--- src/rtl/axi_stream_split_s2m_if.sv ---
// AXI-Stream bundle used by the stream splitter.
// Master drives payload and valid; slave drives ready.
interface axi_stream_split_s2m_if #(
  parameter int DSIZE = 32,
  parameter int KSIZE = DSIZE / 8,
  parameter int USIZE = 1
);
  logic [DSIZE-1:0] tdata;
  logic [KSIZE-1:0] tkeep;
  logic [USIZE-1:0] tuser;
  logic             tvalid;
  logic             tlast;
  logic             tready;

  modport master (
    output tdata,
    output tkeep,
    output tuser,
    output tvalid,
    output tlast,
    input  tready
  );

  modport slave (
    input  tdata,
    input  tkeep,
    input  tuser,
    input  tvalid,
    input  tlast,
    output tready
  );
endinterface

--- src/rtl/axi_stream_split_s2m.sv ---
// Splits each packet: first split_len beats to m0 (tlast forced
// on the last of them), remaining beats to m1. Zero-latency routing.
module axi_stream_split_s2m #(
  parameter int DSIZE = 32,
  parameter int KSIZE = DSIZE / 8,
  parameter int USIZE = 1
) (
  input  logic                          aclk,
  input  logic                          rst,
  input  logic [15:0]                   split_len,
  axi_stream_split_s2m_if.slave         s,
  axi_stream_split_s2m_if.master        m0,
  axi_stream_split_s2m_if.master        m1
);

  typedef enum logic {
    HEAD = 1'b0,
    TAIL = 1'b1
  } state_t;

  state_t           state;
  logic [15:0]      tcnt;
  logic             fire;
  logic             split_pt;
  logic [DSIZE-1:0] data;
  logic [KSIZE-1:0] keep;
  logic [USIZE-1:0] user;

  // split_len==0 would alias 0xFFFF; treat it as "never split"
  assign split_pt = (split_len != 16'd0)
                 && (tcnt == split_len - 16'd1);

  assign s.tready = (state == TAIL) ? m1.tready
                                    : m0.tready;
  assign fire = s.tvalid & s.tready;

  assign data = s.tdata;
  assign keep = s.tkeep;
  assign user = s.tuser;

  assign m0.tdata  = data;
  assign m0.tkeep  = keep;
  assign m0.tuser  = user;
  assign m0.tvalid = s.tvalid & (state == HEAD);
  assign m0.tlast  = s.tlast | split_pt;

  assign m1.tdata  = data;
  assign m1.tkeep  = keep;
  assign m1.tuser  = user;
  assign m1.tvalid = s.tvalid & (state == TAIL);
  assign m1.tlast  = s.tlast;

  always_ff @(posedge aclk or posedge rst) begin
    if (rst) begin
      state <= HEAD;
      tcnt  <= 16'd0;
    end else if (fire) begin
      if (s.tlast) begin
        state <= HEAD;
        tcnt  <= 16'd0;
      end else begin
        tcnt <= tcnt + 16'd1;
        if (split_pt)
          state <= TAIL;
      end
    end
  end

endmodule

--- src/flat_wrapper.sv ---
// flat-port wrapper written by rule: the top's interface ports become plain ports
module axi_stream_split_s2m_flat 
#(
  parameter int DSIZE = 32,
  parameter int KSIZE = DSIZE / 8,
  parameter int USIZE = 1
)
  (aclk, rst, split_len, s_tdata, s_tkeep, s_tuser, s_tvalid, s_tlast, s_tready, m0_tdata, m0_tkeep, m0_tuser, m0_tvalid, m0_tlast, m0_tready, m1_tdata, m1_tkeep, m1_tuser, m1_tvalid, m1_tlast, m1_tready);
  axi_stream_split_s2m_if #(.DSIZE(DSIZE), .KSIZE(KSIZE), .USIZE(USIZE)) s_i ();
  axi_stream_split_s2m_if #(.DSIZE(DSIZE), .KSIZE(KSIZE), .USIZE(USIZE)) m0_i ();
  axi_stream_split_s2m_if #(.DSIZE(DSIZE), .KSIZE(KSIZE), .USIZE(USIZE)) m1_i ();
  input  logic aclk;
  input  logic rst;
  input  logic [15:0] split_len;
  input wire logic [$bits(s_i.tdata)-1:0] s_tdata;
  input wire logic [$bits(s_i.tkeep)-1:0] s_tkeep;
  input wire logic [$bits(s_i.tuser)-1:0] s_tuser;
  input wire logic [$bits(s_i.tvalid)-1:0] s_tvalid;
  input wire logic [$bits(s_i.tlast)-1:0] s_tlast;
  output wire logic [$bits(s_i.tready)-1:0] s_tready;
  output wire logic [$bits(m0_i.tdata)-1:0] m0_tdata;
  output wire logic [$bits(m0_i.tkeep)-1:0] m0_tkeep;
  output wire logic [$bits(m0_i.tuser)-1:0] m0_tuser;
  output wire logic [$bits(m0_i.tvalid)-1:0] m0_tvalid;
  output wire logic [$bits(m0_i.tlast)-1:0] m0_tlast;
  input wire logic [$bits(m0_i.tready)-1:0] m0_tready;
  output wire logic [$bits(m1_i.tdata)-1:0] m1_tdata;
  output wire logic [$bits(m1_i.tkeep)-1:0] m1_tkeep;
  output wire logic [$bits(m1_i.tuser)-1:0] m1_tuser;
  output wire logic [$bits(m1_i.tvalid)-1:0] m1_tvalid;
  output wire logic [$bits(m1_i.tlast)-1:0] m1_tlast;
  input wire logic [$bits(m1_i.tready)-1:0] m1_tready;
  assign s_i.tdata = s_tdata;
  assign s_i.tkeep = s_tkeep;
  assign s_i.tuser = s_tuser;
  assign s_i.tvalid = s_tvalid;
  assign s_i.tlast = s_tlast;
  assign s_tready = s_i.tready;
  assign m0_tdata = m0_i.tdata;
  assign m0_tkeep = m0_i.tkeep;
  assign m0_tuser = m0_i.tuser;
  assign m0_tvalid = m0_i.tvalid;
  assign m0_tlast = m0_i.tlast;
  assign m0_i.tready = m0_tready;
  assign m1_tdata = m1_i.tdata;
  assign m1_tkeep = m1_i.tkeep;
  assign m1_tuser = m1_i.tuser;
  assign m1_tvalid = m1_i.tvalid;
  assign m1_tlast = m1_i.tlast;
  assign m1_i.tready = m1_tready;
  axi_stream_split_s2m #(.DSIZE(DSIZE), .KSIZE(KSIZE), .USIZE(USIZE)) u_core (.aclk(aclk), .rst(rst), .split_len(split_len), .s(s_i), .m0(m0_i), .m1(m1_i));
endmodule
--- config.mk ---
export PLATFORM = asap7
export DESIGN_NAME = axi_stream_split_s2m_flat
export DESIGN_NICKNAME = d
export VERILOG_FILES = /design/src/rtl/axi_stream_split_s2m_if.sv /design/src/rtl/axi_stream_split_s2m.sv /design/src/flat_wrapper.sv
export SDC_FILE = /design/constraint.sdc
export NUM_CORES = 1
export LEC_CHECK = 0
export ABC_AREA = 0
export BUFFER_PORTS_ARGS = -buffer_cell BUFx4_ASAP7_75t_R
export CORE_MARGIN = 1.5
export CORE_UTILIZATION = 40
export CORNER = WC
export DETAILED_ROUTE_END_ITERATION = 10
export GPL_ROUTABILITY_DRIVEN = 0
export PLACE_DENSITY = 0.84
export REMOVE_ABC_BUFFERS = 1
export SLEW_MARGIN = 10
export SYNTH_ARGS = -nofsm -noshare
export SYNTH_HDL_FRONTEND = slang
export SYNTH_SLANG_ARGS = --single-unit
--- constraint.sdc ---
# times in ps, capacitances in fF
create_clock -name aclk -period 475 [get_ports aclk]
set_input_delay 47.5 -clock aclk [delete_from_list [all_inputs] [get_ports aclk]]
set_output_delay 47.5 -clock aclk [all_outputs]
set_load 10 [all_outputs]
Yosys cells after proc, flatten, opt, wreduce, memory -nomap -nowiden
Cells that the tools add are included.

Register bits after elaboration: 17. Bits of input ports: 59. Output and inout port bits: 79. Word-level logic and storage cells: 18.

Add/sub/neg operators: 2. Equal/unequal tests: 1. Multiplexer cells: 4. Bitwise operators: 5. Reductions and logical operators: 4.

Operators with widths (count): $add A16 B1 Y16 const B (1); $eq A16 B16 Y1 (1); $mux W16 (1); $reduce_bool A16 Y1 (1); $sub A16 B1 Y16 const B (1); $and A1 B1 Y1 (3); $mux W1 (3); $reduce_and A2 Y1 (1); $reduce_bool A2 Y1 (1); $logic_and A1 B1 Y1 (1); $not A1 Y1 (1); $or A1 B1 Y1 (1).

Logic depth before layout (Yosys ltp)
Gate-level depths: netlist (run 1).

Depth in word-level cells: 5. Depth in mapped cells: 8. Gate-level depth less buffers: 7.

Least setup slack after synthesis (run 1)
No wires, ideal clock.

Path kind: in2out. From: in split_len[1]. To: out m0_tlast. Data arrival time: 466.0 ps. Required time: 427.5 ps. Slack: -38.5 ps. Stages: 7. Path buffers: 1. Cell sequence: OR5x1 -> BUFx6f -> OR5x1 -> XNOR2x1 -> AND5x1 -> AND5x1 -> AO21x1.

Word-level cells in the longest chain between the ends: 4. Elaborated cells between the ends (all ways): 5. Classes of those cells: 1 x add/sub; 1 x eq/ne; 1 x bitwise; 2 x reduce/logical.

RTL lines: start, declared (line flat_wrapper.sv:14) `input logic [15:0] split_len;`; $sub A16 B1 Y16 (line axi_stream_split_s2m.sv:31) `&& (tcnt == split_len - 16'd1);`; $eq A16 B16 Y1 (line axi_stream_split_s2m.sv:31); $logic_and A1 B1 Y1 (*) (line axi_stream_split_s2m.sv:31); $or A1 B1 Y1 (*) (line axi_stream_split_s2m.sv:45) `assign m0.tlast = s.tlast | split_pt;`; end, declared (line flat_wrapper.sv:25) `output wire logic [$bits(m0_i.tlast)-1:0] m0_tlast;`.

Mark *: on every way between the ends. The rest lies on a longest branch, timed or not.

Worst setup path in the final report (run 1)
From: reg u_core.tcnt[2]. To: out m0_tlast.

Word-level cells in the longest chain between the ends: 3.

RTL lines: start, declared (line axi_stream_split_s2m.sv:22) `logic [15:0] tcnt;`; start signal, assigned (line axi_stream_split_s2m.sv:62) `tcnt <= tcnt + 16'd1;`; $eq A16 B16 Y1 (line axi_stream_split_s2m.sv:31); $logic_and A1 B1 Y1 (line axi_stream_split_s2m.sv:31); $or A1 B1 Y1 (line axi_stream_split_s2m.sv:45).

Every way passes these cells.

==> impl_metrics.prom, run 1 <==
# TYPE chip_impl_metric gauge
chip_impl_info{name="timing.hold.worst.start",value="s_tlast"} 1
chip_impl_metric{name="antenna_cells",unit=""} 0
chip_impl_metric{name="wl_m2",unit="µm"} 210
chip_impl_metric{name="synth-warning-count",unit=""} 1
chip_impl_metric{name="grt_max_degree",unit=""} 18
chip_impl_metric{name="p_clk_frac",unit=""} 0.239
chip_impl_metric{name="asyncSetResetFlopFracSynth",unit=""} 1.00
chip_impl_info{name="clock_tree_root_buffer_cell",value="BUFx2_ASAP7_75t_R"} 1
chip_impl_metric{name="final-max-slew-violation-count",unit=""} 0
chip_impl_metric{name="initial_utilization",unit=""} 0.420
chip_impl_info{name="synthMostInstantiatedCell",value="BUFx2_ASAP7_75t_R"} 1
chip_impl_metric{name="routed_via_count",unit=""} 1961
chip_impl_metric{name="cts.reportedPaths.clkPinSlew",unit="ps"} 44
chip_impl_metric{name="floorplan.die.height",unit="µm"} 11.2
chip_impl_metric{name="finalCritPeriodShare",unit=""} 1.15
chip_impl_info{name="r2r_end",value="u_core.tcnt[12]"} 1
chip_impl_metric{name="m3_wirelength",unit="µm"} 215
chip_impl_metric{name="worst_clock_skew",unit="ps"} 5.31
chip_impl_metric{name="hold_viol",unit=""} 0
chip_impl_metric{name="crit_fanout",unit=""} 2
chip_impl_info{name="cts_tree",value="built"} 1
chip_impl_metric{name="finalWorstPathRequiredPeriod",unit="ps"} 546
chip_impl_metric{name="required",unit="ps"} 428
chip_impl_metric{name="synth.lib_cells_used.distinct",unit=""} 31
chip_impl_metric{name="placeableCoreArea",unit="µm²"} 63.4
chip_impl_metric{name="cts_htree_levels",unit=""} 1
chip_impl_metric{name="worst_slew_margin_rel",unit=""} 0.277
chip_impl_metric{name="totalPowerFinal",unit="mW"} 0.0697
chip_impl_metric{name="worst_skew_pair.late_latency",unit="ps"} 66
chip_impl_metric{name="detail_route.vias_per_cell",unit=""} 6.67
chip_impl_metric{name="path_depth_of_the_worst_reg2reg_path",unit=""} 6
chip_impl_metric{name="total_net_switching_power",unit="mW"} 0.0243
chip_impl_metric{name="initialDrtViolationCount",unit=""} 26
chip_impl_metric{name="post_synth_inst_count",unit=""} 229
chip_impl_metric{name="m4_wirelength",unit="µm"} 195
chip_impl_info{name="hold_class",value="input port to flop"} 1
chip_impl_metric{name="syn-mean-instance-area",unit="µm²"} 0.116
chip_impl_metric{name="hpwl",unit="µm"} 652
chip_impl_metric{name="flop_and_latch_count_out_of_synthesis",unit=""} 17
chip_impl_info{name="rsz0062_at_grt",value="true"} 1
chip_impl_metric{name="cellLeakagePower",unit="nW"} 325
chip_impl_metric{name="holdBufCountCts",unit=""} 0
chip_impl_info{name="end_kind",value="output pin"} 1
chip_impl_metric{name="share_seq_of_total_power",unit=""} 0.314
chip_impl_info{name="synth.top_cells.by_area",value="DFFASRHQNx1_ASAP7_75t_R, BUFx2_ASAP7_75t_R, XOR2x2_ASAP7_75t_R"} 1
chip_impl_metric{name="pre_cts_slack",unit="ps"} -66.4
chip_impl_info{name="criticalPathCategory",value="flop to output pin"} 1
chip_impl_metric{name="detail-route-antenna-nets",unit=""} 0
chip_impl_metric{name="reg2reg_setup_slack",unit="ps"} -20
chip_impl_info{name="critical_path.startpoint_type",value="flop"} 1
chip_impl_metric{name="number_of_global_route_vias_before_repair",unit=""} 1860
chip_impl_metric{name="drt_first_pass_iters",unit=""} 3
chip_impl_info{name="run_status",value="finished, violations left"} 1
chip_impl_metric{name="internal_power",unit="mW"} 0.0451
chip_impl_metric{name="globalRouteTotalUtil",unit=""} 0.0750
chip_impl_metric{name="ctsLongestPathBuffers",unit=""} 2
chip_impl_info{name="synthFlopType",value="DFFASRHQNx1_ASAP7_75t_R"} 1
chip_impl_metric{name="powerDensity",unit="mW/mm²"} 2390
chip_impl_metric{name="whs_path_depth",unit=""} 3
chip_impl_metric{name="pin_count",unit=""} 138
chip_impl_metric{name="ir_worst_vdd",unit="µV"} 648
chip_impl_metric{name="setup_ws",unit="ps"} -71.4
chip_impl_metric{name="synth_top_area_frac",unit=""} 0.242
chip_impl_metric{name="power.share.switching",unit=""} 0.348
chip_impl_metric{name="floorplan.die.width",unit="µm"} 11.2
chip_impl_metric{name="grt_overflow",unit=""} 0
chip_impl_metric{name="final_layout_size_suffix_gt1_frac",unit=""} 0.525
chip_impl_info{name="failed_checks",value="negative setup slack"} 1
chip_impl_metric{name="synth.cell_area",unit="µm²"} 26.6
chip_impl_info{name="synth_commonest_cells",value="BUFx2_ASAP7_75t_R, DFFASRHQNx1_ASAP7_75t_R, XOR2x2_ASAP7_75t_R"} 1
chip_impl_metric{name="grt_first_pass_wirelength",unit="µm"} 1120
chip_impl_metric{name="final_net_count",unit=""} 296
chip_impl_metric{name="io_buffer_count",unit=""} 26
chip_impl_metric{name="area_growth",unit="%"} 9.54
chip_impl_metric{name="design.die.area",unit="µm²"} 124
chip_impl_info{name="post-synth-top-area-cell",value="DFFASRHQNx1_ASAP7_75t_R"} 1
chip_impl_metric{name="arrival",unit="ps"} 499
chip_impl_metric{name="worst-slew-pin-transition",unit="ps"} 231
chip_impl_metric{name="cap_viol_max_count",unit=""} 0
chip_impl_metric{name="rows",unit=""} 29
chip_impl_metric{name="fin_util",unit=""} 0.460
chip_impl_metric{name="fin_setup_tns",unit="ps"} -103
chip_impl_metric{name="fmax",unit="MHz"} 1830
chip_impl_info{name="r2r_start",value="u_core.tcnt[2]"} 1
chip_impl_metric{name="synth-seq-area-share",unit=""} 0.242
chip_impl_info{name="timing.hold.worst_endpoint",value="u_core.tcnt[1]"} 1
chip_impl_metric{name="clock-sinks",unit=""} 17
chip_impl_metric{name="comb_power_share",unit=""} 0.447
chip_impl_metric{name="postRouteWirelength",unit="µm"} 783
chip_impl_metric{name="drcViolationCount",unit=""} 0
chip_impl_metric{name="routed_wire_length_per_instance",unit="µm"} 2.66
chip_impl_metric{name="finalSetupViolCount",unit=""} 5
chip_impl_metric{name="cts_inserted_buffers",unit=""} 3
## worst max-delay path, cell delays in order (launching register included)
cell                     delay (ps)
DFFASRHQNx1_ASAP7_75t_R          97
BUFx3_ASAP7_75t_R                34
XNOR2x2_ASAP7_75t_R              56
NAND2x1_ASAP7_75t_R              20
OA31x2_ASAP7_75t_R               43
AND5x1_ASAP7_75t_R               53
AND5x1_ASAP7_75t_R               60
AO21x1_ASAP7_75t_R               33
BUFx6f_ASAP7_75t_R               35
## worst max path at each step
| stage | slack, ps | cells after the start | end | from |
|---|---|---|---|---|
| after CTS | -71 | 7 | m0_tlast | u_core.tcnt[0] |
| after global routing | -82 | 7 | m0_tlast | u_core.tcnt[1] |
| after detailed placement | -66 | 8 | m0_tlast | split_len[1] |
| after global placement | -62 | 8 | m0_tlast | split_len[1] |
| final | -71 | 8 | m0_tlast | u_core.tcnt[2] |
| after floorplan | -39 | 6 | m0_tlast | split_len[1] |
## layer usage
metal,vias up,GRT usage,part of all wire
M1,690,-,-
M2,925,0.120,0.27
M3,148,0.0832,0.27
M4,130,0.100,0.25
M5,60,0.0376,0.10
M6,8,0.0738,0.10
M7,-,0.00285,0.0013
## power groups by stage
stage / Clock, mW / Sequential, mW / Combinational (mW)
finish: 0.0167 / 0.0219 / 0.0312
detailed placement: 0 / 0.0229 / 0.0285
global route: 0.0180 / 0.0219 / 0.0324
CTS: 0.0169 / 0.0219 / 0.0304
floorplan: 0 / 0.0233 / 0.0160
global placement: 0 / 0.0228 / 0.0282
## sequential cells by signal, summed over array words and instances, names as in the netlist
name	cells
u_core.state	1
u_core.tcnt	16
## logic make-up after synthesis
logic type / synth area share
xor gates and xnor gates: 0.170
DFF: 0.242
buffers and inverters: 0.247
other: 0.00164
and+or+nand+nor: 0.244
AOI/OAI and AO/OA: 0.0953
## what timing repair did
action | in CTS | in global routing
setup buffers | 3 | 5
resized for setup | 3 | 1
setup endpoints to repair | 2 | 7
pin swaps | 6 | 6
gates cloned | 0 | 0
## cells in the final DEF (no fill, tap or decap)
cell type,n
OA211x2_ASAP7_75t_R,2
OR3x1_ASAP7_75t_R,13
NOR2x1_ASAP7_75t_R,2
AND4x2_ASAP7_75t_R,2
AOI21x1_ASAP7_75t_R,1
AND2x2_ASAP7_75t_R,12
OAI21x1_ASAP7_75t_R,10
OR4x1_ASAP7_75t_R,7
AND4x1_ASAP7_75t_R,3
BUFx2_ASAP7_75t_R,40
XOR2x2_ASAP7_75t_R,17
BUFx6f_ASAP7_75t_R,1
OR3x2_ASAP7_75t_R,1
XNOR2x1_ASAP7_75t_R,2
AO21x1_ASAP7_75t_R,4
XNOR2x2_ASAP7_75t_R,9
AO211x2_ASAP7_75t_R,1
OR4x2_ASAP7_75t_R,2
DFFASRHQNx1_ASAP7_75t_R,17
OA31x2_ASAP7_75t_R,1
TIEHIx1_ASAP7_75t_R,17
INVx2_ASAP7_75t_R,1
BUFx3_ASAP7_75t_R,6
AO32x1_ASAP7_75t_R,1
NAND2x1_ASAP7_75t_R,5
AND3x1_ASAP7_75t_R,9
BUFx4_ASAP7_75t_R,25
INVx1_ASAP7_75t_R,12
OA21x2_ASAP7_75t_R,1
AND5x1_ASAP7_75t_R,2
OR2x2_ASAP7_75t_R,3
OR5x1_ASAP7_75t_R,7
## final cells by class
class	instances	area (µm²)
Tie cell	17	0.744
Sequential cell	17	6.44
Clock buffer	4	0.292
Fill cell	300	34.3
Inverter	13	0.583
Timing Repair Buffer	68	5.85
Tap cell	58	1.69
Multi-Input combinational cell	117	13.5
## per-stage QoR
step	std cells	instance area, µm²	hold slack, ps
2_1_floorplan	164	21.3	61.0
3_3_place_gp	283	28.3	96.9
3_5_place_dp	283	28.3	96.9
4_1_cts	290	28.9	25.0
5_1_grt	294	29.1	23.7
6_report	294	29.1	25.6
No activity file was read; power rests on OpenSTA's default activity.
==> run 2: changes to the inputs <==
--- a/config.mk
+++ b/config.mk
@@ -7,12 +7,11 @@
 export LEC_CHECK = 0
 export ABC_AREA = 0
 export BUFFER_PORTS_ARGS = -buffer_cell BUFx4_ASAP7_75t_R
-export CORE_MARGIN = 1.5
-export CORE_UTILIZATION = 40
+export CORE_UTILIZATION = 45
 export CORNER = WC
 export DETAILED_ROUTE_END_ITERATION = 10
 export GPL_ROUTABILITY_DRIVEN = 0
-export PLACE_DENSITY = 0.84
+export PLACE_DENSITY = 0.88
 export REMOVE_ABC_BUFFERS = 1
 export SLEW_MARGIN = 10
 export SYNTH_ARGS = -nofsm -noshare
==> constraint.sdc (replaced) <==
# times in ps, capacitances in fF
create_clock -name aclk -period 600 [get_ports aclk]
set_input_delay 60 -clock aclk [delete_from_list [all_inputs] [get_ports aclk]]
set_output_delay 60 -clock aclk [all_outputs]
set_load 10 [all_outputs]
==> impl_metrics.prom, run 2 (synthesis results as in run 1) <==
# TYPE chip_impl_metric gauge
chip_impl_info{name="timing.hold.worst_endpoint",value="u_core.tcnt[1]"} 1
chip_impl_metric{name="final-max-slew-violation-count",unit=""} 0
chip_impl_metric{name="initialDrtViolationCount",unit=""} 23
chip_impl_metric{name="hpwl",unit="µm"} 624
chip_impl_metric{name="drt_first_pass_iters",unit=""} 3
chip_impl_metric{name="routed_wire_length_per_instance",unit="µm"} 2.89
chip_impl_metric{name="fmax",unit="MHz"} 1720
chip_impl_metric{name="worst_slew_margin_rel",unit=""} 0.275
chip_impl_metric{name="worst_clock_skew",unit="ps"} 7.04
chip_impl_info{name="registers.top_by_ff_count",value="u_core.tcnt"} 1
chip_impl_metric{name="powerDensity",unit="mW/mm²"} 2130
chip_impl_metric{name="finalSetupViolCount",unit=""} 0
chip_impl_metric{name="crit_fanout",unit=""} 4
chip_impl_metric{name="grt_first_pass_wirelength",unit="µm"} 1000
chip_impl_metric{name="final_net_count",unit=""} 261
chip_impl_metric{name="area_growth",unit="%"} -0.217
chip_impl_metric{name="final_layout_size_suffix_gt1_frac",unit=""} 0.443
chip_impl_metric{name="postRouteWirelength",unit="µm"} 743
chip_impl_metric{name="placeableCoreArea",unit="µm²"} 57.6
chip_impl_metric{name="grt_max_degree",unit=""} 18
chip_impl_metric{name="globalRouteTotalUtil",unit=""} 0.0939
chip_impl_metric{name="floorplan.die.width",unit="µm"} 9.69
chip_impl_metric{name="whs_path_depth",unit=""} 3
chip_impl_info{name="largest_registers",value="u_core.tcnt x16, u_core.state x1"} 1
chip_impl_info{name="end_kind",value="output pin"} 1
chip_impl_metric{name="required",unit="ps"} 540
chip_impl_info{name="crit_slowest_cell",value="DFFASRHQNx1_ASAP7_75t_R"} 1
chip_impl_metric{name="cts.reportedPaths.clkPinSlew",unit="ps"} 49
chip_impl_metric{name="cts_htree_levels",unit=""} 1
chip_impl_metric{name="pin_count",unit=""} 138
chip_impl_info{name="clock_tree_root_buffer_cell",value="BUFx2_ASAP7_75t_R"} 1
chip_impl_info{name="final_cell_mix",value="BUFx4_ASAP7_75t_R, XOR2x2_ASAP7_75t_R, DFFASRHQNx1_ASAP7_75t_R, TIEHIx1_ASAP7_75t_R, OR3x1_ASAP7_75t_R"} 1
chip_impl_metric{name="worst_hold_margin",unit="ps"} 35.2
chip_impl_info{name="layout_commonest_cell",value="BUFx4_ASAP7_75t_R"} 1
chip_impl_metric{name="cap_viol_max_count",unit=""} 0
chip_impl_metric{name="floorplan.die.height",unit="µm"} 9.69
chip_impl_metric{name="drcViolationCount",unit=""} 0
chip_impl_metric{name="io_buffer_count",unit=""} 26
chip_impl_info{name="r2r_end",value="u_core.tcnt[12]"} 1
chip_impl_metric{name="arrival",unit="ps"} 521
chip_impl_metric{name="worst-slew-pin-transition",unit="ps"} 232
chip_impl_info{name="cts_tree",value="built"} 1
chip_impl_metric{name="antenna_cells",unit=""} 0
chip_impl_metric{name="rows",unit=""} 28
chip_impl_metric{name="cts_inserted_buffers",unit=""} 3
chip_impl_metric{name="holdBufCountCts",unit=""} 0
chip_impl_metric{name="fin_util",unit=""} 0.461
chip_impl_metric{name="cpPeakStageDelay",unit="ps"} 96
chip_impl_metric{name="hold_viol",unit=""} 0
chip_impl_metric{name="ctsLongestPathBuffers",unit=""} 2
chip_impl_metric{name="clock-sinks",unit=""} 17
chip_impl_metric{name="design.die.area",unit="µm²"} 93.9
chip_impl_info{name="criticalPathCategory",value="flop to output pin"} 1
chip_impl_metric{name="detail_route.vias_per_cell",unit=""} 7.04
chip_impl_info{name="worstPathCellList",value="BUFx3, XNOR2x2, NAND2x1, OA31x2, AND5x1, AND5x1, AO21x1, BUFx4"} 1
chip_impl_metric{name="routed_via_count",unit=""} 1809
chip_impl_info{name="timing.hold.worst.start",value="s_tlast"} 1
chip_impl_info{name="crit_path_frequent_cell",value="AND5x1_ASAP7_75t_R"} 1
chip_impl_metric{name="dp_cells",unit=""} 250
chip_impl_metric{name="worst_skew_pair.late_latency",unit="ps"} 67
chip_impl_metric{name="grt_overflow",unit=""} 0
chip_impl_metric{name="number_of_global_route_vias_before_repair",unit=""} 1661
chip_impl_metric{name="finalWorstPathRequiredPeriod",unit="ps"} 581
chip_impl_metric{name="finalCritPeriodShare",unit=""} 0.968
chip_impl_metric{name="cellLeakagePower",unit="nW"} 280
chip_impl_info{name="rsz0062_at_grt",value="false"} 1
chip_impl_info{name="critical_path.startpoint_type",value="flop"} 1
chip_impl_metric{name="initial_utilization",unit=""} 0.462
chip_impl_metric{name="detail-route-antenna-nets",unit=""} 0
chip_impl_info{name="hold_class",value="input port to flop"} 1
chip_impl_metric{name="reg2reg_setup_slack",unit="ps"} 57
chip_impl_metric{name="ir_worst_vdd",unit="µV"} 766
chip_impl_metric{name="path_depth_of_the_worst_reg2reg_path",unit=""} 6
chip_impl_metric{name="fin_setup_tns",unit="ps"} 0
chip_impl_metric{name="finalNonFillerCells",unit=""} 257
chip_impl_info{name="run_status",value="finished clean"} 1
chip_impl_info{name="r2r_start",value="u_core.tcnt[2]"} 1
chip_impl_metric{name="largest_register_ffs",unit=""} 16
run 2: changes by cell type in the layout (fill, tap and decap cells not counted), sizes merged:
cell / delta
BUF: -35
run 2: repair_timing:
| item | in CTS | in global routing |
|---|---|---|
| gates resized for setup | 0 | 1 |
| endpoints found under the setup margin | 1 | 1 |
| setup buffers | 1 | 2 |
run 2: how the worst max path moves through the flow:
stage / from / to / slack (ps) / depth (start not counted)
4_1_cts: u_core.tcnt[0] / m0_tlast / 11 / 7
3_5_place_dp: split_len[1] / m0_tlast / 28 / 8
6_report: u_core.tcnt[2] / m0_tlast / 19 / 8
3_3_place_gp: split_len[1] / m0_tlast / 33 / 8
2_1_floorplan: split_len[1] / m0_tlast / 61 / 6
5_1_grt: u_core.tcnt[2] / m0_tlast / 2 / 8
run 2: final cells by class:
type                            instances  area, µm²
Clock buffer                            4      0.423
Fill cell                             286       31.0
Inverter                               13      0.583
Multi-Input combinational cell        117       13.5
Sequential cell                        17       6.44
Tap cell                               56       1.63
Tie cell                               17      0.744
Timing Repair Buffer                   33       3.18
run 2: power breakdown:
group          total [mW]  switching [mW]  internal (mW)  leakage [nW]
Clock              0.0178         0.00837        0.00947          7.07
Combinational      0.0214         0.00974         0.0114           241
Sequential         0.0174        0.000871         0.0165          31.3
run 2: metal layers:
metal / part of all wire / wire (µm) / vias up / track usage
M1: - / - / 621 / -
M2: 0.24 / 175 / 881 / 0.132
M3: 0.27 / 199 / 130 / 0.109
M4: 0.28 / 205 / 123 / 0.130
M5: 0.13 / 95 / 50 / 0.0648
M6: 0.089 / 66 / 4 / 0.0866
M7: 0 / 0 / - / 0
run 2: worst max-delay path: cells and delay by family (launching register included):
| family | cells | cell delay [ps] |
|---|---|---|
| buf+inv | 2 | 90 |
| xor+xnor | 1 | 60 |
| flops | 1 | 96 |
| compound gates | 2 | 72 |
| simple gates | 3 | 134 |
run 2: through the flow:
stage / power, mW / instance area, µm² / worst slack [ps]
floorplan: 0.0312 / 21.3 / 60.5
global placement: 0.0379 / 25.9 / 32.9
detailed placement: 0.0381 / 25.9 / 28.4
CTS: 0.0561 / 26.4 / 11.0
global route: 0.0586 / 26.6 / 2.30
finish: 0.0566 / 26.6 / 18.9
==> run 3: changes to the inputs <==
--- a/config.mk
+++ b/config.mk
@@ -7,12 +7,13 @@
 export LEC_CHECK = 0
 export ABC_AREA = 0
 export BUFFER_PORTS_ARGS = -buffer_cell BUFx4_ASAP7_75t_R
+export CORE_ASPECT_RATIO = 1.4
 export CORE_UTILIZATION = 45
 export CORNER = WC
 export DETAILED_ROUTE_END_ITERATION = 10
 export GPL_ROUTABILITY_DRIVEN = 0
 export PLACE_DENSITY = 0.88
-export REMOVE_ABC_BUFFERS = 1
+export SETUP_SLACK_MARGIN = 15.0
 export SLEW_MARGIN = 10
 export SYNTH_ARGS = -nofsm -noshare
 export SYNTH_HDL_FRONTEND = slang
==> impl_metrics.prom, run 3 (synthesis results as in run 1) <==
# TYPE chip_impl_metric gauge
chip_impl_metric{name="detail_route.vias_per_cell",unit=""} 6.13
chip_impl_metric{name="routed_via_count",unit=""} 1638
chip_impl_metric{name="design.die.area",unit="µm²"} 94.3
chip_impl_metric{name="final_layout_size_suffix_gt1_frac",unit=""} 0.443
chip_impl_metric{name="hold_viol",unit=""} 0
chip_impl_metric{name="worst_clock_skew",unit="ps"} 6.29
chip_impl_metric{name="arrival",unit="ps"} 507
chip_impl_metric{name="floorplan.die.width",unit="µm"} 8.50
chip_impl_info{name="clock_tree_root_buffer_cell",value="BUFx2_ASAP7_75t_R"} 1
chip_impl_info{name="final_cell_mix",value="BUFx4_ASAP7_75t_R, XOR2x2_ASAP7_75t_R, DFFASRHQNx1_ASAP7_75t_R, TIEHIx1_ASAP7_75t_R, OR3x1_ASAP7_75t_R"} 1
chip_impl_info{name="cts_tree",value="built"} 1
chip_impl_metric{name="io_buffer_count",unit=""} 26
chip_impl_metric{name="initial_utilization",unit=""} 0.465
chip_impl_metric{name="rows",unit=""} 33
chip_impl_metric{name="m3_wirelength",unit="µm"} 219
chip_impl_info{name="worstPathCellList",value="BUFx3, XNOR2x2, NAND2x1, OA31x2, AND5x1, AND5x1, AO21x1, BUFx6f"} 1
chip_impl_metric{name="cts.reportedPaths.clkPinSlew",unit="ps"} 49
chip_impl_metric{name="cts_htree_levels",unit=""} 1
chip_impl_info{name="end_kind",value="output pin"} 1
chip_impl_metric{name="cts_inserted_buffers",unit=""} 3
chip_impl_metric{name="placeableCoreArea",unit="µm²"} 57.3
chip_impl_metric{name="hpwl",unit="µm"} 336
chip_impl_info{name="hold_class",value="input port to flop"} 1
chip_impl_metric{name="initialDrtViolationCount",unit=""} 38
chip_impl_metric{name="number_of_global_route_vias_before_repair",unit=""} 1635
chip_impl_metric{name="final.fill_count",unit=""} 285
chip_impl_metric{name="holdBufCountCts",unit=""} 0
chip_impl_metric{name="detail-route-antenna-nets",unit=""} 0
chip_impl_info{name="criticalPathCategory",value="flop to output pin"} 1
chip_impl_metric{name="routed_wire_length_per_instance",unit="µm"} 1.54
chip_impl_info{name="critical_path.startpoint_type",value="flop"} 1
chip_impl_metric{name="fmax",unit="MHz"} 1760
chip_impl_metric{name="fin_setup_tns",unit="ps"} 0
chip_impl_metric{name="finalSetupViolCount",unit=""} 0
chip_impl_metric{name="grt_max_degree",unit=""} 18
chip_impl_metric{name="final_net_count",unit=""} 261
chip_impl_metric{name="regArea",unit="µm²"} 6.44
chip_impl_metric{name="ctsLongestPathBuffers",unit=""} 2
chip_impl_metric{name="pin_count",unit=""} 138
chip_impl_metric{name="finalNonFillerCells",unit=""} 267
chip_impl_metric{name="finalWorstPathRequiredPeriod",unit="ps"} 567
chip_impl_metric{name="floorplan.die.height",unit="µm"} 11.1
chip_impl_metric{name="area_growth",unit="%"} 1.04
chip_impl_metric{name="worst_skew_pair.late_latency",unit="ps"} 67
chip_impl_metric{name="drcViolationCount",unit=""} 0
chip_impl_metric{name="clock-sinks",unit=""} 17
chip_impl_info{name="registers.top_by_ff_count",value="u_core.tcnt"} 1
chip_impl_info{name="crit_slowest_cell",value="DFFASRHQNx1_ASAP7_75t_R"} 1
chip_impl_metric{name="worst_slew_margin_rel",unit=""} 0.276
chip_impl_metric{name="globalRouteTotalUtil",unit=""} 0.0578
chip_impl_metric{name="required",unit="ps"} 540
chip_impl_metric{name="largest_register_ffs",unit=""} 16
chip_impl_metric{name="fin_util",unit=""} 0.470
chip_impl_metric{name="finalCritPeriodShare",unit=""} 0.944
chip_impl_metric{name="worst-slew-pin-transition",unit="ps"} 232
chip_impl_metric{name="postRouteWirelength",unit="µm"} 412
chip_impl_info{name="crit_path_frequent_cell",value="AND5x1_ASAP7_75t_R"} 1
chip_impl_info{name="layout_commonest_cell",value="BUFx4_ASAP7_75t_R"} 1
chip_impl_metric{name="crit_fanout",unit=""} 4
chip_impl_metric{name="grt_overflow",unit=""} 0
chip_impl_metric{name="cap_viol_max_count",unit=""} 0
chip_impl_metric{name="powerDensity",unit="mW/mm²"} 2120
chip_impl_metric{name="m4_wirelength",unit="µm"} 39
chip_impl_metric{name="cpPeakStageDelay",unit="ps"} 96
chip_impl_metric{name="grt_first_pass_wirelength",unit="µm"} 687
chip_impl_metric{name="final-max-slew-violation-count",unit=""} 0
chip_impl_metric{name="dp_cells",unit=""} 259
chip_impl_metric{name="antenna_cells",unit=""} 0
chip_impl_metric{name="multi_input_area",unit="µm²"} 13.5
chip_impl_metric{name="ir_worst_vdd",unit="µV"} 725
chip_impl_metric{name="wl_m2",unit="µm"} 126
chip_impl_metric{name="drt_first_pass_iters",unit=""} 4
chip_impl_metric{name="cellLeakagePower",unit="nW"} 280
chip_impl_info{name="rsz0062_at_grt",value="false"} 1
chip_impl_info{name="run_status",value="finished clean"} 1
chip_impl_info{name="largest_registers",value="u_core.tcnt x16, u_core.state x1"} 1
-- run 3: cell count changes in the layout (fill, tap and decap cells not counted) --
| cell | before | now |
|---|---|---|
| BUFx6f_ASAP7_75t_R | 0 | 1 |
| BUFx4_ASAP7_75t_R | 26 | 25 |
-- run 3: final timing paths --
kind                           startpoint               to  slack [ps]  depth (start not counted)
setup / recovery           u_core.tcnt[2]         m0_tlast          33                          8
hold / removal                    s_tlast   u_core.tcnt[1]          37                          3
setup reg to reg           u_core.tcnt[2]  u_core.tcnt[12]          58                          6
hold reg to reg            u_core.tcnt[3]   u_core.tcnt[3]         115                          2
max in group asynchronous             rst  u_core.tcnt[11]         496                          2
min in group asynchronous             rst   u_core.tcnt[7]          56                          2
-- run 3: through the flow --
step / power [mW] / cell area (µm²) / hold WS (ps) / setup slack [ps]
4_1_cts: 0.0570 / 26.8 / 33.6 / 15.7
6_report: 0.0570 / 26.9 / 36.6 / 33.3
5_1_grt: 0.0590 / 26.9 / 32.7 / 16.5
3_3_place_gp: 0.0379 / 26.1 / 104 / 32.0
3_5_place_dp: 0.0381 / 26.1 / 104 / 26.3
2_1_floorplan: 0.0618 / 27.3 / 73.5 / 61.5
-- run 3: layer usage --
| metal | vias to the layer above | GRT usage | part of all wire |
|---|---|---|---|
| M1 | 620 | - | - |
| M2 | 832 | 0.101 | 0.31 |
| M3 | 60 | 0.128 | 0.53 |
| M4 | 111 | 0.0201 | 0.095 |
| M5 | 15 | 0.0281 | 0.061 |
| M6 | 0 | 0.00436 | 0.0024 |
| M7 | - | 0 | 0 |
-- run 3: cell type report --
class,count,area share
Timing Repair Buffer,33,0.120
Tie cell,17,0.0277
Clock buffer,4,0.0157
Tap cell,66,0.0716
Inverter,13,0.0217
Sequential cell,17,0.240
Multi-Input combinational cell,117,0.504
-- run 3: critical path: cells and delay by family (launching register included) --
kind | cells | cell delay (ps)
xor+xnor | 1 | 59
simple gates | 3 | 133
flops | 1 | 96
compound gates | 2 | 77
buf+inv | 2 | 74
-- run 3: repair_timing --
action,CTS,global route
endpoints found under the setup margin,1,1
resized for setup,0,3
setup buffers,4,0
-- run 3: power by group --
group	switching [mW]	internal [mW]	leakage, nW	total (mW)
clock	0.00856	0.00948	7.07	0.0180
combinational	0.00968	0.0117	242	0.0216
sequential	0.000892	0.0165	31.3	0.0174
